[src/rtl/skid_fallthrough_lat_pkg.sv]
// Shared helpers for the skid_fallthrough_lat family: counter and pointer widths.
package skid_fallthrough_lat_pkg;

  // Level/credit counters must hold values up to depth+1.
  function automatic int cnt_width(input int depth);
    return $clog2(depth + 2);
  endfunction

  // Queue pointer width; a single-entry queue still needs one bit.
  function automatic int ptr_width(input int depth);
    return (depth > 1) ? $clog2(depth) : 1;
  endfunction

endpackage

[src/rtl/skid_fallthrough_lat_queue.sv]
// Circular skid queue. The head is visible combinationally so the output
// register can load it in the same cycle it is popped. Pop while empty is
// ignored; push while full is only accepted together with a pop.
module skid_fallthrough_lat_queue
  import skid_fallthrough_lat_pkg::*;
#(
  parameter int DATA_WIDTH = 32,
  parameter int DEPTH      = 2,
  localparam int CNT_W     = cnt_width(DEPTH),
  localparam int PTR_W     = ptr_width(DEPTH)
) (
  input  logic                  clk,
  input  logic                  rst,
  input  logic                  push,
  input  logic [DATA_WIDTH-1:0] push_data,
  input  logic                  pop,
  output logic [DATA_WIDTH-1:0] head_data,
  output logic [CNT_W-1:0]      count
);

  logic [DATA_WIDTH-1:0] r_mem [DEPTH];
  logic [PTR_W-1:0]      r_wr_ptr;
  logic [PTR_W-1:0]      r_rd_ptr;
  logic [CNT_W-1:0]      r_count;
  logic                  w_full;
  logic                  w_do_pop;
  logic                  w_do_push;
  logic [PTR_W-1:0]      w_wr_ptr_inc;
  logic [PTR_W-1:0]      w_rd_ptr_inc;

  assign w_full    = (r_count == CNT_W'(DEPTH));
  assign w_do_pop  = pop & (r_count != '0);
  assign w_do_push = push & (~w_full | w_do_pop);
  assign head_data = r_mem[r_rd_ptr];
  assign count     = r_count;

  // Pointer increments with wrap at DEPTH-1 (depth need not be a power of two).
  always_comb begin
    w_wr_ptr_inc = (r_wr_ptr == PTR_W'(DEPTH - 1)) ? '0 : r_wr_ptr + 1'b1;
    w_rd_ptr_inc = (r_rd_ptr == PTR_W'(DEPTH - 1)) ? '0 : r_rd_ptr + 1'b1;
  end

  // Storage write; contents need no reset since count gates validity.
  always_ff @(posedge clk) begin
    if (w_do_push) begin
      r_mem[r_wr_ptr] <= push_data;
    end
  end

  // Pointer and occupancy bookkeeping.
  always_ff @(posedge clk) begin
    if (rst) begin
      r_wr_ptr <= '0;
      r_rd_ptr <= '0;
      r_count  <= '0;
    end else begin
      if (w_do_push) r_wr_ptr <= w_wr_ptr_inc;
      if (w_do_pop)  r_rd_ptr <= w_rd_ptr_inc;
      r_count <= r_count + CNT_W'(w_do_push) - CNT_W'(w_do_pop);
    end
  end

endmodule

[src/rtl/skid_fallthrough_lat.sv]
// Adapts a registered-read FIFO with READ_LATENCY cycles of read delay to a
// valid/ready stream with a registered output. Pops are issued against credits
// so every in-flight word always has a reserved queue slot.
module skid_fallthrough_lat
  import skid_fallthrough_lat_pkg::*;
#(
  parameter int DATA_WIDTH   = 32,
  parameter int READ_LATENCY = 1,
  parameter int SKID_DEPTH   = READ_LATENCY + 1,
  localparam int CNT_W       = cnt_width(SKID_DEPTH)
) (
  input  logic                  clk,
  input  logic                  rst,
  input  logic [DATA_WIDTH-1:0] fifo_data,
  input  logic                  fifo_empty,
  output logic                  fifo_pop,
  output logic [DATA_WIDTH-1:0] dn_bus,
  output logic                  dn_val,
  input  logic                  dn_rdy,
  output logic [CNT_W-1:0]      level
);

  logic [READ_LATENCY-1:0] r_inflight;
  logic [CNT_W-1:0]        r_inflight_cnt;
  logic [DATA_WIDTH-1:0]   r_dn_bus;
  logic                    r_dn_val;
  logic [CNT_W-1:0]        r_level;

  logic                    w_arrival;
  logic [CNT_W-1:0]        w_credit;
  logic                    w_out_free;
  logic                    w_q_push;
  logic                    w_q_pop;
  logic                    w_q_nonempty;
  logic [DATA_WIDTH-1:0]   w_q_head;
  logic [CNT_W-1:0]        w_q_cnt;
  logic                    w_dn_val_next;
  logic [CNT_W-1:0]        w_inflight_next;
  logic [CNT_W-1:0]        w_q_cnt_next;

  assign w_arrival    = r_inflight[READ_LATENCY-1];
  assign w_q_nonempty = (w_q_cnt != '0);

  // Credits come from registers only, so dn_rdy never reaches fifo_pop.
  assign w_credit = CNT_W'(SKID_DEPTH) - r_inflight_cnt - w_q_cnt;
  assign fifo_pop = ~rst & ~fifo_empty & (w_credit != '0);

  // Output takes the queue head first (order), else the arrival bypasses the queue.
  always_comb begin
    w_out_free      = ~r_dn_val | dn_rdy;
    w_q_pop         = w_out_free & w_q_nonempty;
    w_q_push        = w_arrival & ~(w_out_free & ~w_q_nonempty);
    w_dn_val_next   = w_out_free ? (w_q_nonempty | w_arrival) : r_dn_val;
    w_inflight_next = r_inflight_cnt + CNT_W'(fifo_pop) - CNT_W'(w_arrival);
    w_q_cnt_next    = w_q_cnt + CNT_W'(w_q_push) - CNT_W'(w_q_pop);
  end

  skid_fallthrough_lat_queue #(
    .DATA_WIDTH (DATA_WIDTH),
    .DEPTH      (SKID_DEPTH)
  ) u_queue (
    .clk       (clk),
    .rst       (rst),
    .push      (w_q_push),
    .push_data (fifo_data),
    .pop       (w_q_pop),
    .head_data (w_q_head),
    .count     (w_q_cnt)
  );

  // Pop-strobe delay line and its population count; the tail marks arrival.
  always_ff @(posedge clk) begin
    if (rst) begin
      r_inflight     <= '0;
      r_inflight_cnt <= '0;
    end else begin
      r_inflight[0] <= fifo_pop;
      for (int i = 1; i < READ_LATENCY; i++) begin
        r_inflight[i] <= r_inflight[i-1];
      end
      r_inflight_cnt <= w_inflight_next;
    end
  end

  // Output data register; held whenever the downstream stalls a valid word.
  always_ff @(posedge clk) begin
    if (w_out_free) begin
      if (w_q_nonempty) begin
        r_dn_bus <= w_q_head;
      end else if (w_arrival) begin
        r_dn_bus <= fifo_data;
      end
    end
  end

  // Output valid and registered occupancy (in-flight + queued + output).
  always_ff @(posedge clk) begin
    if (rst) begin
      r_dn_val <= 1'b0;
      r_level  <= '0;
    end else begin
      r_dn_val <= w_dn_val_next;
      r_level  <= w_inflight_next + w_q_cnt_next + CNT_W'(w_dn_val_next);
    end
  end

  assign dn_bus = r_dn_bus;
  assign dn_val = r_dn_val;
  assign level  = r_level;

endmodule

[config.mk]
export PLATFORM = ihp-sg13g2
export DESIGN_NAME = skid_fallthrough_lat
export DESIGN_NICKNAME = d
export VERILOG_FILES = /design/src/rtl/skid_fallthrough_lat_pkg.sv /design/src/rtl/skid_fallthrough_lat_queue.sv /design/src/rtl/skid_fallthrough_lat.sv
export SDC_FILE = /design/constraint.sdc
export NUM_CORES = 1
export LEC_CHECK = 0
export ABC_AREA = 1
export BUFFER_PORTS_ARGS = -buffer_cell sg13g2_buf_1
export CORE_ASPECT_RATIO = 1.5
export CORE_MARGIN = 20
export CORE_UTILIZATION = 62
export DETAILED_ROUTE_END_ITERATION = 6
export GPL_TIMING_DRIVEN = 1
export PLACE_DENSITY = 0.88
export SYNTH_ARGS = -nofsm -noshare
export SYNTH_HDL_FRONTEND = slang
export SYNTH_SLANG_ARGS = --single-unit
[constraint.sdc]
create_clock -name clk -period 2.41 [get_ports clk]
set_input_delay 0.482 -clock clk [delete_from_list [all_inputs] [get_ports clk]]
set_output_delay 0.482 -clock clk [all_outputs]
set_load 0.005 [all_outputs]
==> results.sh <==
export IMPL_final_design_area_no_fill_um2=11200
export IMPL_crit_start="dn_rdy"
export IMPL_pin_count=72
export IMPL_cts_buffers=17
export IMPL_start_util=0.646
export IMPL_taps=0
export IMPL_drv_fanout=1
export IMPL_reg2reg_to="u_queue.r_mem[1][19]"
export IMPL_synth_area_leaders="dfrbpq_1 57%, a21oi_1 8.6%, o21ai_1 7.1%"
export IMPL_violations="max-fanout violations"
export IMPL_syn_area_um2=9230
export IMPL_syn_avg_cell_area_um2=16.7
export IMPL_grt_pass1_vias=4093
export IMPL_overflow=0
export IMPL_dpl_instance_area_um2=10500
export IMPL_num_antenna_cells=0
export IMPL_total_power_uw=5200
export IMPL_wl_metal2_mm=9.77
export IMPL_vias=4175
export IMPL_ctsHoldBuffers=0
export IMPL_final_cell_mix="114 x buf_1, 107 x dfrbpq_1, 107 x tiehi, 87 x a21oi_1, 72 x o21ai_1"
export IMPL_final_nets=792
export IMPL_fmax_mhz=578
export IMPL_metal3_length_mm=5.98
export IMPL_final_common_cell="buf_1"
export IMPL_synthCells=551
export IMPL_hold_viol=0
export IMPL_rows=38
export IMPL_grt_max_degree=17
export IMPL_ys_ff_latch=107
export IMPL_r2r_slack_ns=0.70
export IMPL_drt_pass1_iter_count=4
export IMPL_arrival_ns=1.90
export IMPL_timing_final_crit_share=0.717
export IMPL_seqPwrFrac=0.588
export IMPL_fin_crit_ns=1.73
export IMPL_root_buffer="buf_8"
export IMPL_power_density_nw_per_um2=463
export IMPL_combPwrFrac=0.124
export IMPL_nFillCells=572
export IMPL_viasPerCell=5.50
export IMPL_cp_max_fo=8
export IMPL_worst_slew_pin_slew_ns=0.282
export IMPL_p_int_uw=4230
export IMPL_die_w_um=140
export IMPL_setup_viol_count_final=0
export IMPL_leakagePower_uw=0.264
export IMPL_p_sw_frac=0.188
export IMPL_drv_cap=0
export IMPL_htreeDepth=4
export IMPL_synth_top_area_cell="dfrbpq_1"
export IMPL_grt_pass1_wl_mm=26.3
export IMPL_routabilityCongestion=0.515
export IMPL_ant_nets=0
export IMPL_die_y_um=189
export IMPL_crit_path_start_kind="input pin"
export IMPL_core_area_um2=14300
export IMPL_clkPwrFrac=0.287
export IMPL_dr_wl_metal4_um=635
export IMPL_routedWlPerCell_um=21.6
export IMPL_die_area_um2=26400
export IMPL_cp_required_ns=2.58
export IMPL_syn_to_final_growth_pct=21.9
export IMPL_cts_tree="done"
export IMPL_drt_wl_total_mm=16.4
export IMPL_max_slew_margin=0.887
export IMPL_cts_setup_buffers=0
export IMPL_skew_ns=0.00473
export IMPL_dp_hpwl_mm=12.7
export IMPL_numPortBuffers=71
export IMPL_synth_seq_area_share=0.568
export IMPL_hp_class="flop to flop"
export IMPL_drv_slew=0
export IMPL_drt_initial_drc_count=262
export IMPL_critical_path_class="input pin to flop"
export IMPL_track_usage=0.0873
export IMPL_reg2reg_depth=9
export IMPL_drive_gt1_frac=0.0382
export IMPL_end_kind="flop"
export IMPL_cts_sinks=107
export IMPL_drc=0
export IMPL_p_switching_uw=977
export IMPL_ys_types=26
export IMPL_crit_end="u_queue.r_mem[1][19]"
export IMPL_r2r_start="dn_val"
export IMPL_synth_largest_type_area_fraction=0.568
export IMPL_status="complete, but fails checks"
export IMPL_antenna_found_initial=0
export IMPL_clock_path_buffers=2
export IMPL_clkLatencyLatePin_ns=0.30
export IMPL_fin_setup_tns_ns=0
export IMPL_ir_worst_vdd_mv=4.76
export IMPL_cts_resized=0
export IMPL_rsz0062_at_grt="no"
export IMPL_synth_warnings=1
export IMPL_clk_pin_slew_ns=0.03
[routing by layer]
layer,vias to the layer above,track usage,part of all wire
Metal1,2189,-,-
Metal2,1881,0.252,0.60
Metal3,103,0.113,0.36
Metal4,2,0.00175,0.039
Metal5,-,0,0.00085
[final cells by class]
| class | count | area (µm²) | share of cell area |
|---|---|---|---|
| Tie cell | 107 | 777 | 0.0690 |
| Clock inverter | 5 | 27.2 | 0.00242 |
| Multi-Input combinational cell | 341 | 3240 | 0.288 |
| Clock buffer | 17 | 749 | 0.0666 |
| Timing Repair Buffer | 115 | 836 | 0.0744 |
| Inverter | 67 | 377 | 0.0335 |
| Sequential cell | 107 | 5240 | 0.466 |
[cell families after synthesis]
family                 Yosys count  synth area share
flip-flops                     107             0.568
other                            1          0.000787
buffers and inverters          102            0.0798
AND/OR/NAND/NOR                144             0.123
multiplexers                    32            0.0629
XOR/XNOR                         6           0.00944
AO/OA/AOI/OAI                  159             0.156
[how the worst min path moves through the flow]
stage / start / end / depth (start not counted)
2_1_floorplan: u_queue.r_rd_ptr / flop / 1
3_3_place_gp: u_queue.r_rd_ptr / u_queue.r_rd_ptr / 1
3_5_place_dp: u_queue.r_mem[0][27] / u_queue.r_mem[0][27] / 2
4_1_cts: u_queue.r_mem[0][27] / u_queue.r_mem[0][27] / 2
5_1_grt: u_queue.r_rd_ptr / u_queue.r_rd_ptr / 1
6_report: u_queue.r_mem[0][27] / u_queue.r_mem[0][27] / 2
[state kept, by name, indices dropped and copies added (netlist names), named ones only]
signal / cells
dn_bus: 32
r_inflight: 1
r_inflight_cnt: 2
u_queue.r_wr_ptr: 1
u_queue.r_rd_ptr: 1
u_queue.r_mem: 64
dn_val: 1
u_queue.count: 2
level: 2
[per-stage QoR]
stage	setup slack (ns)	hold WS, ns	utilization	std cells
5_1_grt	0.461	0.304	0.788	759
4_1_cts	0.704	0.291	0.788	759
3_5_place_dp	0.380	0.282	0.734	737
3_3_place_gp	0.517	0.274	0.734	737
6_report	0.681	0.289	0.788	759
2_1_floorplan	0.871	0.263	-	657
[synthesized netlist by cell type]
master      n
inv_1      66
nor2b_2     1
buf_4       2
o21ai_1    72
nor2b_1     2
nand3b_1    2
tiehi       1
buf_2      11
dfrbpq_1  107
nand3_1    10
and2_1      1
buf_16      1
a21oi_1    87
buf_8       2
xnor2_1     5
mux2_1     32
nand2_1    48
inv_8       1
nor3_1      4
nor2_2      4
xor2_1      1
nand2b_2    1
nand2_2     4
nor2_1     66
nand2b_1    1
buf_1      19
[worst max-delay path, stage by stage]
cell	delay, ns
buf_1	0.05
nor2b_1	0.20
inv_1	0.08
a21oi_1	0.15
nand2_1	0.12
nor2_1	0.26
buf_1	0.20
buf_1	0.19
nor2_1	0.08
a21oi_1	0.08
[power by group through the flow]
stage | logic (µW) | clock network (µW) | registers [µW]
CTS | 653 | 1520 | 3060
finish | 648 | 1500 | 3060
detailed placement | 639 | 0 | 3080
floorplan | 433 | 0 | 3040
global route | 735 | 1570 | 3090
global placement | 606 | 0 | 3060
No activity file was read; power rests on OpenSTA's default activity.
